===== config.mk =====
export PLATFORM = asap7
export DESIGN_NAME = mem_access_stage
export DESIGN_NICKNAME = d
export VERILOG_FILES = /design/src/rtl/cpu_pkg.sv /design/src/rtl/exmem_reg.sv /design/src/rtl/mem_access_stage.sv
export SDC_FILE = /design/constraint.sdc
export NUM_CORES = 1
export LEC_CHECK = 0
export ABC_AREA = 1
export BUFFER_PORTS_ARGS = -buffer_cell BUFx2_ASAP7_75t_R
export CAP_MARGIN = 10
export CORE_ASPECT_RATIO = 1.1
export CORE_UTILIZATION = 35
export CORNER = WC
export CTS_BUF_LIST = BUFx2_ASAP7_75t_R
export CTS_CLUSTER_DIAMETER = 20
export DETAILED_ROUTE_END_ITERATION = 10
export GPL_ROUTABILITY_DRIVEN = 0
export GPL_TIMING_DRIVEN = 0
export PLACE_DENSITY = 0.62
export SETUP_SLACK_MARGIN = 30.0
export SLEW_MARGIN = 10
export SYNTH_ARGS = -nofsm -noshare
export SYNTH_HDL_FRONTEND = slang
export SYNTH_SLANG_ARGS = --single-unit
export TNS_END_PERCENT = 5

===== constraint.sdc =====
# times in ps, capacitances in fF
create_clock -name clk -period 300 [get_ports clk]
set_clock_uncertainty 5 [all_clocks]
set_input_delay 60 -clock clk [delete_from_list [all_inputs] [get_ports clk]]
set_output_delay 60 -clock clk [all_outputs]
set_load 2 [all_outputs]

===== src/rtl/cpu_pkg.sv =====
// Shared definitions for the MEM stage: FSM encoding, architectural register
// indices and datapath defaults.
package cpu_pkg;

    localparam int unsigned DATA_W_DEF = 32;

    localparam logic STATE_IDLE   = 1'b0;
    localparam logic STATE_ACCESS = 1'b1;

    localparam logic [4:0] SP_REG = 5'b11101;

    // Only a pure load returns data; read+write is treated as a store.
    function automatic logic is_load_only(input logic mem_read, input logic mem_write);
        return mem_read & ~mem_write;
    endfunction

endpackage


===== src/rtl/exmem_reg.sv =====
// EX/MEM field register: loads execute results, or a bubble with all enables
// cleared, and can drop the write-back enable of the held instruction.
module exmem_reg #(
    parameter int unsigned DATA_W = 32
) (
    input  logic              clk_i,
    input  logic              rst_ni,
    input  logic              load_i,
    input  logic              bubble_i,
    input  logic              kill_wb_i,
    input  logic              reg_write_i,
    input  logic              mem_write_i,
    input  logic              mem_read_i,
    input  logic              mem_to_reg_i,
    input  logic              mem_src_i,
    input  logic [4:0]        dest_reg_i,
    input  logic [DATA_W-1:0] alu_addr_i,
    input  logic [DATA_W-1:0] non_alu_addr_i,
    input  logic [DATA_W-1:0] wdata_i,
    output logic              reg_write_o,
    output logic              mem_write_o,
    output logic              mem_read_o,
    output logic              mem_to_reg_o,
    output logic              mem_src_o,
    output logic [4:0]        dest_reg_o,
    output logic [DATA_W-1:0] alu_addr_o,
    output logic [DATA_W-1:0] non_alu_addr_o,
    output logic [DATA_W-1:0] wdata_o
);

    always_ff @(posedge clk_i or negedge rst_ni) begin
        if (!rst_ni) begin
            reg_write_o    <= 1'b0;
            mem_write_o    <= 1'b0;
            mem_read_o     <= 1'b0;
            mem_to_reg_o   <= 1'b0;
            mem_src_o      <= 1'b0;
            dest_reg_o     <= '0;
            alu_addr_o     <= '0;
            non_alu_addr_o <= '0;
            wdata_o        <= '0;
        end else if (load_i) begin
            reg_write_o    <= reg_write_i & ~bubble_i;
            mem_write_o    <= mem_write_i & ~bubble_i;
            mem_read_o     <= mem_read_i & ~bubble_i;
            mem_to_reg_o   <= mem_to_reg_i & ~bubble_i;
            mem_src_o      <= mem_src_i;
            dest_reg_o     <= dest_reg_i;
            alu_addr_o     <= alu_addr_i;
            non_alu_addr_o <= non_alu_addr_i;
            wdata_o        <= wdata_i;
        end else if (kill_wb_i) begin
            reg_write_o    <= 1'b0;
        end
    end

endmodule


===== src/rtl/mem_access_stage.sv =====
// EX/MEM pipeline register and data-memory req/ack controller.
// Optional watchdog with mem_err output: define MEM_TIMEOUT_EN.
module mem_access_stage
    import cpu_pkg::*;
#(
    parameter int unsigned ADDR_W         = 12,
    parameter int unsigned DATA_W         = DATA_W_DEF,
    parameter int unsigned TIMEOUT_CYCLES = 64
) (
    input  logic              clk,
    input  logic              rst_n,
    input  logic              ex_valid,
    input  logic              flush,
    input  logic              RegWrite_in,
    input  logic              MemWrite_in,
    input  logic              MemRead_in,
    input  logic              MemToReg_in,
    input  logic              MemSrc_in,
    input  logic [4:0]        DestReg_in,
    input  logic [DATA_W-1:0] ALU_addr_in,
    input  logic [DATA_W-1:0] NON_ALU_addr_in,
    input  logic [DATA_W-1:0] MemWrite_data_in,
    output logic              mem_req,
    output logic              mem_we,
    output logic [ADDR_W-1:0] mem_addr,
    output logic [DATA_W-1:0] mem_wdata,
    input  logic              mem_ack,
    input  logic [DATA_W-1:0] mem_rdata,
    output logic              stall,
    output logic [DATA_W-1:0] MEM_ALUfrwd_data,
    output logic [DATA_W-1:0] MEM_Memfrwd_data,
    output logic [DATA_W-1:0] EXMEM_ALU_addr,
    output logic              wb_valid,
    output logic              wb_RegWrite,
    output logic              wb_MemToReg,
    output logic [4:0]        wb_DestReg,
    output logic [DATA_W-1:0] wb_alu_data,
    output logic [DATA_W-1:0] wb_mem_data
`ifdef MEM_TIMEOUT_EN
    ,
    output logic              mem_err
`endif
);

    logic              state_q, state_d;
    logic              access;
    logic              is_mem_in;
    logic              timeout;
    logic              wb_valid_q, wb_valid_d;
    logic [DATA_W-1:0] mem_data_q, mem_data_d;

    logic              r_reg_write, r_mem_write, r_mem_read, r_mem_to_reg, r_mem_src;
    logic [4:0]        r_dest_reg;
    logic [DATA_W-1:0] r_alu_addr, r_non_alu_addr, r_wdata;
    logic [DATA_W-1:0] sel_addr;
    logic              unused_addr_hi;

    assign access    = (state_q == STATE_ACCESS);
    assign is_mem_in = MemRead_in | MemWrite_in;

    // The register only follows execute while idle; during an access it holds.
    exmem_reg #(
        .DATA_W(DATA_W)
    ) u_exmem_reg (
        .clk_i          (clk),
        .rst_ni         (rst_n),
        .load_i         (~access),
        .bubble_i       (flush | ~ex_valid),
        .kill_wb_i      (timeout),
        .reg_write_i    (RegWrite_in),
        .mem_write_i    (MemWrite_in),
        .mem_read_i     (MemRead_in),
        .mem_to_reg_i   (MemToReg_in),
        .mem_src_i      (MemSrc_in),
        .dest_reg_i     (DestReg_in),
        .alu_addr_i     (ALU_addr_in),
        .non_alu_addr_i (NON_ALU_addr_in),
        .wdata_i        (MemWrite_data_in),
        .reg_write_o    (r_reg_write),
        .mem_write_o    (r_mem_write),
        .mem_read_o     (r_mem_read),
        .mem_to_reg_o   (r_mem_to_reg),
        .mem_src_o      (r_mem_src),
        .dest_reg_o     (r_dest_reg),
        .alu_addr_o     (r_alu_addr),
        .non_alu_addr_o (r_non_alu_addr),
        .wdata_o        (r_wdata)
    );

`ifdef MEM_TIMEOUT_EN
    localparam int unsigned CNT_W = $clog2(TIMEOUT_CYCLES + 1);

    logic [CNT_W-1:0] cnt_q, cnt_d;
    logic             mem_err_q;

    assign cnt_d   = access ? cnt_q + 1'b1 : '0;
    assign timeout = access & ~mem_ack & (cnt_q == CNT_W'(TIMEOUT_CYCLES - 1));
    assign mem_err = mem_err_q;

    always_ff @(posedge clk or negedge rst_n) begin
        if (!rst_n) begin
            cnt_q     <= '0;
            mem_err_q <= 1'b0;
        end else begin
            cnt_q     <= cnt_d;
            mem_err_q <= timeout;
        end
    end
`else
    assign timeout = 1'b0;
`endif

    always_comb begin
        state_d    = state_q;
        wb_valid_d = 1'b0;
        mem_data_d = mem_data_q;
        if (access) begin
            if (mem_ack) begin
                state_d    = STATE_IDLE;
                wb_valid_d = 1'b1;
                if (is_load_only(r_mem_read, r_mem_write)) begin
                    mem_data_d = mem_rdata;
                end
            end else if (timeout) begin
                state_d    = STATE_IDLE;
                wb_valid_d = 1'b1;
            end
        end else if (ex_valid) begin
            // A flushed instruction still retires, but as a bubble.
            if (!flush && is_mem_in) begin
                state_d = STATE_ACCESS;
            end else begin
                wb_valid_d = 1'b1;
            end
        end
    end

    always_ff @(posedge clk or negedge rst_n) begin
        if (!rst_n) begin
            state_q    <= STATE_IDLE;
            wb_valid_q <= 1'b0;
            mem_data_q <= '0;
        end else begin
            state_q    <= state_d;
            wb_valid_q <= wb_valid_d;
            mem_data_q <= mem_data_d;
        end
    end

    assign sel_addr       = r_mem_src ? r_non_alu_addr : r_alu_addr;
    assign unused_addr_hi = ^(sel_addr >> ADDR_W);

    assign mem_req   = access;
    assign mem_we    = access & r_mem_write;
    assign mem_addr  = access ? sel_addr[ADDR_W-1:0] : '0;
    assign mem_wdata = access ? r_wdata : '0;
    assign stall     = access;

    assign MEM_ALUfrwd_data = r_alu_addr;
    assign MEM_Memfrwd_data = mem_data_q;
    assign EXMEM_ALU_addr   = r_alu_addr;

    assign wb_valid    = wb_valid_q;
    assign wb_RegWrite = r_reg_write;
    assign wb_MemToReg = r_mem_to_reg;
    assign wb_DestReg  = r_dest_reg;
    assign wb_alu_data = r_alu_addr;
    assign wb_mem_data = mem_data_q;

endmodule

-- Yosys cells after proc, flatten, opt, wreduce, memory -nomap -nowiden
Cells that the tools add are included.
- register bits after elaboration: 120
- output and inout port bits: 215
- bitwise logic cells: 11
- reductions and logical operators: 3
- mux-type cells: 12
- operators by type and width (cell ; count):
    32-bit two-way mux ; 1
    12-bit two-way mux ; 2
    1-bit two-way mux ; 9
    1-bit bitwise AND ; 6
    1-bit inverter ; 3
    3-bit AND reduction ; 1
    1-bit bitwise OR ; 2
    1-bit logical AND ; 1
    1-bit zero test ; 1

-- Depth between registers and ports, before layout
Gate-level depths: netlist of the first run.
- depth in word-level cells: 5
- depth in mapped cells: 6
- gate-level depth less buffers: 4

-- Hierarchy
From an unflattened synthesis of the first run, not the netlist that was laid out.
- cells, all modules: 810
- area total of the unflattened synthesis: 111.216 um2
- modules (own cells, without submodules) (module ; times used ; cells each ; area each (um2)):
    exmem_reg ; 1 ; 456 ; 66.893
    mem_access_stage ; 1 ; 354 ; 44.323

-- Worst setup path after synthesis of the first run
Ideal clock, no wire load.
- path kind: register to output
- from: register state_q, in the netlist mem_req
- to: output mem_addr[1]
- path slack: -21.8 ps
- cell stages (with the launch flop): 6
- arrival: 256.8 ps
- required time: 235.0 ps
- cell sequence: DFFASRHQNx1 > BUFx6f > BUFx12f > NOR2x2 > BUFx3 > OA21x2
- cells in the longest elaborated chain, start to end: 1
- ends and longest elaborated chain (item ; line ; RTL):
    from (decl) ; mem_access_stage.sv:45 ; logic state_q, state_d;
    from (signal assigned) ; mem_access_stage.sv:144 ; state_q <= state_d;
    12-bit two-way mux ; mem_access_stage.sv:155 ; assign mem_addr = access ? sel_addr[ADDR_W-1:0] : '0;
    to (decl) ; mem_access_stage.sv:25 ; output logic [ADDR_W-1:0] mem_addr,
No other way between the ends.

-- Final worst setup path of the first run
- from: register state_q, in the netlist mem_req
- to: output mem_addr[6]
The elaborated chain is that of the path after synthesis.

==> results.tsv, run 1 <==
stage	metric	value	unit
final_layout	design area	176	µm²
die	row count	63	
die	Starting Density	35.8	%
critical_path	Setup crit start	mem_req	
final_layout	Layout Utilization	65.7	%
final_layout	final std cells w/o fill	1635	
power	Worst IR Drop VDD	8.06	mV
route	WL M2	976	µm
clock_tree	insertion delay to the later sink of the worst-skew pair	124	ps
logic_synthesis	post-synth top area share	47.6	%
timing	Max Freq	2.07	GHz
placement	DP Area	130	µm²
outcome	status	finished with violations	
final_layout	Layout Area Growth over Synthesis	83.5	%
power	Psw	1.00	mW
placement	placed cells	1220	
route	Total Wirelength	3000	µm
final_layout	Ant. Diodes	0	
critical_path	reg2reg start	mem_req	
worst_hold_path	Hold Path Class	primary input to flop	
route	routed wl M4	278	µm
logic_synthesis	top cells by area, synth	DFFASRHQNx1 48%, BUFx2 8.0%, NAND3x1 5.4%	
final_layout	fin nets	1639	
logic_synthesis	synth cell count leaders	120 x DFFASRHQNx1, 105 x BUFx2, 77 x INVx1	
route	drt wl/cell	1.83	µm
route	DR WL M3	1570	µm
clock_tree	CTS tree	built	
logic_synthesis	area leader, netlist	DFFASRHQNx1	
critical_path	Critical Path RT	235	ps
clock_tree	cts bufs inserted	17	
logic_synthesis	asr flop ratio synth	100	%
final_layout	Register Area	45.5	µm²
timing	min Tclk post-route	484	ps
placement	Post-DP HPWL	1890	µm
route	DR vias/cell	5.48	
clock_tree	H-tree depth	4	
power	Seq pwr share	25.4	%
logic_synthesis	YS warnings	1	
die	die area	343	µm²
logic_synthesis	sequential fraction of the synthesis area	47.6	%
route	Initial DRC Count	108	
clock_tree	clock buffer depth	2	
power	clock group share of total power	8.7	%
critical_path	CP Capture Type	output pin	
global_routing	global route overflow	0	
timing	Slew Limit Fails	0	
timing	Final Hold Vio Count	0	
die	die width	17.8	µm
worst_hold_path	min-delay src	ex_valid	
flow_run	Max-Cap Viols	0	
outcome	failing checks	setup timing	
die	die height	19.3	µm
timing	Final WS setup	-184	ps
logic_synthesis	register bit total from synthesis	120	
power	Logic pwr share	66.0	%
final_layout	layout cell share with drive strength beyond 1	70.4	%
placement	I/O Buffers	337	
clock_tree	Num Clock Sinks	120	
critical_path	startpoint types	flop	
route	total via count in the routed design	8963	
critical_path	crit path kind	flop to output pin	
global_routing	first-pass GRT wire length	4190	µm
logic_synthesis	top-count cell post-synth	DFFASRHQNx1	
logic_synthesis	Synth Flop Type	DFFASRHQNx1	
timing	RSZ-0062 raised after global routing	yes	
route	Post-route DRC	0	
final_layout	Multi-input gate area	34.6	µm²
logic_synthesis	count of cell types in the netlist	24	
global_routing	Total GRT Usage	9.50	%
critical_path	Worst Path Max Fanout	5	
placement	worst slack, placed	-54.6	ps
timing	max_slew headroom	29.3	%
timing	Setup Viol. Count Final	325	
route	Routed Antenna Nets	0	
critical_path	Worst EP arrival	419	ps
power	Net Sw Frac	38.4	%
timing	WHS	11.0	ps
logic_synthesis	Syn Inst Count	636	
clock_tree	CTS clock-pin slew for the worst setup and hold paths	55	ps
logic_synthesis	Syn Area/Cell	0.150	µm²
power	leak pwr	2210	nW
die	placeable core region	267	µm²
logic_synthesis	synthesized area	95.7	µm²
final_layout	# fillers	1185	
global_routing	largest net degree at the start of global routing	50	
timing	crit share post-route	161	%
clock_tree	root buffer cell	BUFx2	
power	Pwr per Cell Area	14900	mW/mm²
power	P_int	1.61	mW
route	drt pass-1 iters	4	
die	Ports	358	
global_routing	vias in the first global route	8491	
timing	Slew @ Worst Pin	226	ps
-- sequential cells by signal (all words and copies together), names as in the netlist --
| register | count |
|---|---|
| u_exmem_reg.reg_write_o | 1 |
| u_exmem_reg.mem_src_o | 1 |
| u_exmem_reg.mem_write_o | 1 |
| u_exmem_reg.wdata_o | 32 |
| u_exmem_reg.non_alu_addr_o | 12 |
| MEM_Memfrwd_data | 32 |
| u_exmem_reg.dest_reg_o | 5 |
| wb_valid | 1 |
| u_exmem_reg.mem_read_o | 1 |
| u_exmem_reg.mem_to_reg_o | 1 |
| mem_req | 1 |
| u_exmem_reg.alu_addr_o | 32 |
-- critical path, stage by stage (launching register included) --
cell,delay [ps]
DFFASRHQNx1,103
BUFx6f,37
BUFx12f,29
NOR2x2,28
BUFx6f,36
OA21x2,34
BUFx6f,25
-- timing repair --
action	4_1_cts	5_1_grt
hold buffers	254	114
gates cloned	3	1
pin swaps	1	0
setup buffers	10	1
setup endpoints to repair	335	335
hold endpoints to repair	240	127
gates resized for setup	364	185
-- through the flow --
stage	TNS [ps]	total power [mW]
after global placement	-20116	1.88
after CTS	-25878	2.45
after detailed placement	-1980	1.89
after floorplan	-367	1.49
after global routing	-29905	2.70
final	-23558	2.62
-- path summary, 6_finish.rpt --
kind / to / slack (ps) / cells past startpoint
min in group asynchronous: u_exmem_reg.alu_addr_o[24] / 31 / 6
max in group asynchronous: u_exmem_reg.non_alu_addr_o[10] / 43 / 7
hold reg to reg: u_exmem_reg.mem_to_reg_o / 76 / 1
hold / removal: mem_req / 11 / 6
setup / recovery: mem_addr[6] / -184 / 6
setup reg to reg: MEM_Memfrwd_data[22] / -64 / 6
-- logic make-up after synthesis --
logic type / share of synthesized area [%]
buffers and inverters: 16.4
and+or+nand+nor: 22.0
DFF: 47.6
other: 0.0457
AOI/OAI and AO/OA: 14.0
-- cell type report --
class,count,area share (%)
Buffer,132,8.25
Timing Repair Buffer,722,37.0
Sequential cell,120,25.9
Tie cell,120,2.99
Tap cell,126,2.09
Clock inverter,13,0.689
Multi-Input combinational cell,304,19.7
Inverter,79,2.54
Clock buffer,19,0.789
-- cell usage in the layout (no fill, tap or decap), types with 2 or more instances in the layout --
| master | netlist | final |
|---|---|---|
| INVx2 | 1 | 66 |
| OA21x2 | 12 | 12 |
| NAND2x1 | 21 | 21 |
| BUFx6f | 10 | 151 |
| INVx1 | 77 | 14 |
| DFFASRHQNx1 | 120 | 120 |
| BUFx3 | 3 | 179 |
| AO21x1 | 52 | 52 |
| BUFx4f | 4 | 5 |
| OAI22x1 | 3 | 3 |
| NAND2x2 | 31 | 31 |
| BUFx5 | 2 | 2 |
| INVx5 | 0 | 5 |
| AO21x2 | 30 | 30 |
| INVx3 | 0 | 2 |
| BUFx12f | 8 | 14 |
| BUFx2 | 105 | 520 |
| NAND3x1 | 32 | 32 |
| OAI21x1 | 34 | 34 |
| TIEHIx1 | 1 | 120 |
| NOR2x2 | 32 | 35 |
| NOR2x1 | 53 | 50 |
| INVx6 | 1 | 4 |
-- routing by layer --
layer | GRT usage, % | part of all wire, % | vias to the layer above
M1 | - | - | 3474
M2 | 19.2 | 33 | 4685
M3 | 19.9 | 52 | 599
M4 | 3.44 | 9.3 | 205
M5 | 4.00 | 5.9 | 0
M6 | 0 | 0 | 0
M7 | 0 | 0 | -
-- power by group through the flow --
stage / Clock [mW] / Combinational (mW) / Sequential, mW
3_5_place_dp: 0 / 1.24 / 0.656
2_1_floorplan: 0 / 0.839 / 0.647
4_1_cts: 0.232 / 1.56 / 0.658
5_1_grt: 0.244 / 1.79 / 0.672
6_report: 0.227 / 1.73 / 0.664
3_3_place_gp: 0 / 1.23 / 0.656
(Power assumes the default switching activity.)
==> run 2: changes to the inputs <==
Settings changed: PLACE_DENSITY 0.62 to 0.59, RECOVER_POWER set to 100.
Clock period 300 ps to 500 ps, I/O delays scaled along.
==> run 2 against run 1 <==
Compared with the run above:
- design area shrank 16%
- the run ends with slew limit, setup timing unresolved
- sequential power decreased by 42%
- first-iteration DRC count shrank 6.5%
- core utilization fell by 10 points
- non-clock buffer count is 200 lower
- largest power group unchanged
- via count down 12%
- critical path type unchanged
- global-route usage shrank 0.64 points
- sequential share of layout area is 4.8 points higher
- hold slack better by 6.2 ps
==> results.tsv, run 2 (same netlist as run 1, synthesis figures left out) <==
stage	metric	value	unit
outcome	status	finished with violations	
outcome	failing checks	slew limit, setup timing	
timing	crit share post-route	104	%
route	DR vias/cell	5.49	
timing	Slew Limit Fails	50	
route	Total Wirelength	2570	µm
global_routing	first-pass GRT wire length	3860	µm
timing	Final WS setup	-18.9	ps
die	die area	343	µm²
worst_hold_path	Hold Path Class	primary input to flop	
route	Post-route DRC	0	
global_routing	Total GRT Usage	8.87	%
clock_tree	CTS tree	built	
power	Pwr per Cell Area	8910	mW/mm²
critical_path	Worst path max stage delay	101	ps
route	total via count in the routed design	7874	
final_layout	final std cells w/o fill	1435	
critical_path	end point of the critical path	mem_addr[7]	
timing	Final TNS setup	-481	ps
die	placeable core region	267	µm²
clock_tree	insertion delay to the later sink of the worst-skew pair	124	ps
timing	Final Hold Vio Count	0	
final_layout	fin nets	1439	
global_routing	global route overflow	0	
global_routing	largest net degree at the start of global routing	50	
critical_path	Worst R2R End	MEM_Memfrwd_data[11]	
timing	max_slew headroom	-5.46	%
die	row count	63	
critical_path	Register-to-Register Path Depth	7	
route	drt wl/cell	1.79	µm
timing	Max Freq	1.93	GHz
clock_tree	clock buffer depth	2	
die	die width	17.8	µm
placement	Post-DP HPWL	1900	µm
route	Routed Antenna Nets	0	
critical_path	startpoint types	flop	
timing	Setup Viol. Count Final	34	
critical_path	Slowest cell on crit path	DFFASRHQNx1	
final_layout	Register Area	45.5	µm²
clock_tree	root buffer cell	BUFx2	
flow_run	Max-Cap Viols	0	
critical_path	Worst R2R Setup Slack	51	ps
critical_path	Critical Path RT	395	ps
final_layout	Layout Area Growth over Synthesis	55.0	%
final_layout	# fillers	1431	
placement	placed cells	1220	
clock_tree	H-tree depth	4	
final_layout	layout cell share with drive strength beyond 1	61.3	%
final_layout	Ant. Diodes	0	
critical_path	worst-path cell chain	BUFx6f -> BUFx12f -> NOR2x2 -> BUFx6f -> OA21x2 -> BUFx6f	
power	leak pwr	1620	nW
critical_path	crit path kind	flop to output pin	
timing	RSZ-0062 raised after global routing	yes	
final_layout	Multi-input gate area	34.9	µm²
timing	min Tclk post-route	519	ps
timing	Slew @ Worst Pin	337	ps
power	Design Power	1.32	mW
critical_path	CP Capture Type	output pin	
power	Worst IR Drop VDD	4.49	mV
route	Initial DRC Count	101	
final_layout	commonest non-fill, non-tap cell in the layout	BUFx2	
route	drt pass-1 iters	4	
die	die height	19.3	µm
critical_path	cell with the most instances on the worst path	BUFx6f	
die	Ports	358	
placement	DP Area	130	µm²
global_routing	vias in the first global route	7624	
final_layout	Layout Utilization	55.5	%
critical_path	Worst Path Max Fanout	5	
critical_path	Setup crit start	mem_req	
clock_tree	cts bufs inserted	17	
final_layout	commonest non-fill, non-tap cells in the layout	602 x BUFx2, 120 x DFFASRHQNx1, 120 x TIEHIx1	
die	Starting Density	35.8	%
critical_path	reg2reg start	mem_req	
clock_tree	Num Clock Sinks	120	
final_layout	design area	148	µm²
placement	I/O Buffers	337	
clock_tree	CTS clock-pin slew for the worst setup and hold paths	49	ps
critical_path	Worst EP arrival	414	ps
[run 2: cell count changes in the layout (fill, tap and decap cells not counted), sizes merged]
cell | previous run | this run
BUF | 873 | 674
INV | 92 | 91
[run 2: final cells by class]
cell class	count	area share (%)
buffer	132	7.95
clock buffer	20	0.983
clock inverter	12	0.521
inverter	79	2.35
multi-input combinational	304	23.5
sequential	120	30.7
tap	126	2.48
tie	120	3.54
timing repair buffer	522	28.0
[run 2: timing repair]
item | CTS | global route
resized for setup | 113 | 7
setup buffers | 6 | 0
pin swaps | 7 | 10
gates cloned | 3 | 0
endpoints found under the setup margin | 46 | 67
endpoints found under the hold margin | 152 | 55
hold buffers | 122 | 52
[run 2: stage by stage]
step / hold WS [ps] / setup slack, ps
6_report: 17.3 / -18.9
3_3_place_gp: 77.0 / -2.39
5_1_grt: -0.0290 / -51.9
4_1_cts: 1.48 / -28.0
2_1_floorplan: 66.8 / 138
3_5_place_dp: 77.4 / 90.4
[run 2: critical path, delay by kind of cell (launching register included)]
kind            cells  cell delay [ps]
simple gates        1               26
flops               1              101
buf+inv             4              125
compound gates      1               34
[run 2: metal layers]
metal	share of wire, %	vias to the layer above	wire length, µm	GRT usage (%)
M4	9.1	192	235	4.01
M2	36	4120	923	18.1
M6	0	0	0	0
M7	0	-	0	0
M5	7.0	0	179	4.02
M3	48	488	1230	17.5
M1	-	3074	-	-
[run 2: worst min-delay path by stage]
stage               slack [ps]                     start  cells after the start                    endpoint
finish                      17           ALU_addr_in[24]                      3  u_exmem_reg.alu_addr_o[24]
global placement            77  u_exmem_reg.mem_to_reg_o                      1    u_exmem_reg.mem_to_reg_o
CTS                          1                   mem_ack                      3                     mem_req
detailed placement          77   u_exmem_reg.reg_write_o                      1     u_exmem_reg.reg_write_o
global route             -0.03      MemWrite_data_in[25]                      3     u_exmem_reg.wdata_o[25]
floorplan                   67                     rst_n                      0         MEM_Memfrwd_data[0]
[run 2: where the power goes]
group,switching [mW],internal [mW],leakage [nW]
Clock,0.0834,0.0373,29.1
Combinational,0.398,0.413,1310
Sequential,0.0557,0.332,279
==> run 3: changes to the inputs <==
Settings changed: RECOVER_POWER 100 to not set.
==> run 3 against run 2 <==
Compared with the run above:
- the flow finishes with violations (setup timing)
- highest routed layer unchanged
- non-clock buffer count did not move
- setup slack gained 0.76 ps
- design area rose by 1.2%
- core utilization grew 0.69 points
- sequential power barely moved
- critical path type unchanged
- die area stayed put
- global-route usage unchanged
==> results.tsv, run 3 (same netlist as run 1, synthesis figures left out) <==
stage	metric	value	unit
clock_tree	root buffer cell	BUFx2	
critical_path	crit path kind	flop to output pin	
worst_hold_path	Hold Path Class	primary input to flop	
clock_tree	CTS clock-pin slew for the worst setup and hold paths	49	ps
flow_run	Max-Cap Viols	0	
timing	WHS	17.0	ps
global_routing	vias in the first global route	7624	
final_layout	Layout Area Growth over Synthesis	56.9	%
timing	Final TNS setup	-443	ps
die	placeable core region	267	µm²
final_layout	# fillers	1416	
power	P_int	0.790	mW
placement	DP Area	130	µm²
clock_tree	H-tree depth	4	
final_layout	commonest non-fill, non-tap cell in the layout	BUFx2	
critical_path	CP Capture Type	output pin	
timing	Slew @ Worst Pin	232	ps
placement	worst slack, placed	90.4	ps
clock_tree	CTS tree	built	
final_layout	layout cell share with drive strength beyond 1	61.9	%
power	Seq pwr share	29.2	%
timing	Final WS setup	-18.2	ps
timing	Max Freq	1.93	GHz
die	die width	17.8	µm
timing	Final Hold Vio Count	0	
power	leak pwr	1670	nW
die	Starting Density	35.8	%
route	Initial DRC Count	90	
placement	I/O Buffers	337	
timing	Slew Limit Fails	0	
outcome	status	finished with violations	
route	total via count in the routed design	7843	
final_layout	Ant. Diodes	0	
clock_tree	insertion delay to the later sink of the worst-skew pair	124	ps
power	Worst IR Drop VDD	4.50	mV
final_layout	design area	150	µm²
critical_path	Worst Path Max Fanout	5	
final_layout	final std cells w/o fill	1435	
outcome	failing checks	setup timing	
timing	min Tclk post-route	518	ps
route	drt pass-1 iters	4	
global_routing	global route overflow	0	
die	row count	63	
route	Total Wirelength	2580	µm
final_layout	commonest non-fill, non-tap cells in the layout	590 x BUFx2, 120 x DFFASRHQNx1, 120 x TIEHIx1	
placement	placed cells	1220	
power	Logic pwr share	61.7	%
critical_path	Worst EP arrival	413	ps
timing	RSZ-0062 raised after global routing	yes	
route	Post-route DRC	0	
timing	crit share post-route	104	%
power	Pwr per Cell Area	8880	mW/mm²
global_routing	largest net degree at the start of global routing	50	
die	die height	19.3	µm
power	clock group share of total power	9.1	%
global_routing	Total GRT Usage	8.87	%
critical_path	startpoint types	flop	
timing	max_slew headroom	27.6	%
final_layout	fin nets	1439	
timing	Setup Viol. Count Final	33	
global_routing	first-pass GRT wire length	3860	µm
clock_tree	Num Clock Sinks	120	
power	Net Sw Frac	40.6	%
route	drt wl/cell	1.79	µm
clock_tree	clock buffer depth	2	
clock_tree	cts bufs inserted	17	
final_layout	Layout Utilization	56.2	%
route	DR vias/cell	5.47	
power	Psw	0.541	mW
die	Ports	358	
die	die area	343	µm²
route	Routed Antenna Nets	0	
power	Design Power	1.33	mW
placement	Post-DP HPWL	1900	µm
critical_path	Critical Path RT	395	ps
[run 3: cell count changes in the layout (fill, tap and decap cells not counted), moves of 3 or more]
cell     delta
NOR2x1      -4
BUFx6f      +3
BUFx2      -12
NOR2x2      +4
INVx1       -3
BUFx12f     +3
[run 3: worst paths after layout]
check	start	cells after the start	slack (ps)	to
max	mem_req	6	-18	mem_addr[7]
min	ALU_addr_in[14]	3	17	u_exmem_reg.alu_addr_o[14]
max reg2reg	mem_req	6	143	MEM_Memfrwd_data[16]
min reg2reg	u_exmem_reg.reg_write_o	1	75	u_exmem_reg.reg_write_o
max in group asynchronous	rst_n	4	342	MEM_Memfrwd_data[17]
min in group asynchronous	rst_n	4	26	MEM_Memfrwd_data[29]
[run 3: layout make-up]
cell class | instances | area (µm²) | share of cell area [%]
Buffer | 132 | 12.6 | 8.36
Clock buffer | 20 | 1.46 | 0.971
Clock inverter | 12 | 0.773 | 0.515
Inverter | 79 | 3.59 | 2.39
Multi-Input combinational cell | 304 | 35.1 | 23.4
Sequential cell | 120 | 45.5 | 30.3
Tap cell | 126 | 3.67 | 2.45
Tie cell | 120 | 5.25 | 3.50
Timing Repair Buffer | 522 | 42.2 | 28.1
[run 3: timing repair]
item | in CTS | in global routing
gates cloned | 3 | 0
setup buffers | 6 | 0
endpoints found under the hold margin | 152 | 55
gates resized for setup | 113 | 7
hold buffers | 122 | 52
setup endpoints to repair | 46 | 67
pin swaps | 7 | 10
[run 3: worst max-delay path, cell delays in order, from the launching register on]
cell         delay, ps
DFFASRHQNx1        101
BUFx6f              37
BUFx12f             28
NOR2x2              26
BUFx6f              34
OA21x2              34
BUFx6f              25
[run 3: routing by layer]
metal  routed length [µm]  share of wire [%]  track usage [%]
M4                    228                8.9             4.01
M2                    935                 36             18.1
M7                      0                  0                0
M3                   1230                 48             17.5
M6                      0                  0                0
M5                    178                6.9             4.02
[run 3: power groups by stage]
stage / Clock, mW / Sequential (mW) / Combinational [mW]
after floorplan: 0 / 0.388 / 0.501
after global routing: 0.131 / 0.395 / 0.862
after CTS: 0.124 / 0.390 / 0.820
after global placement: 0 / 0.394 / 0.736
after detailed placement: 0 / 0.394 / 0.740
final: 0.121 / 0.389 / 0.823
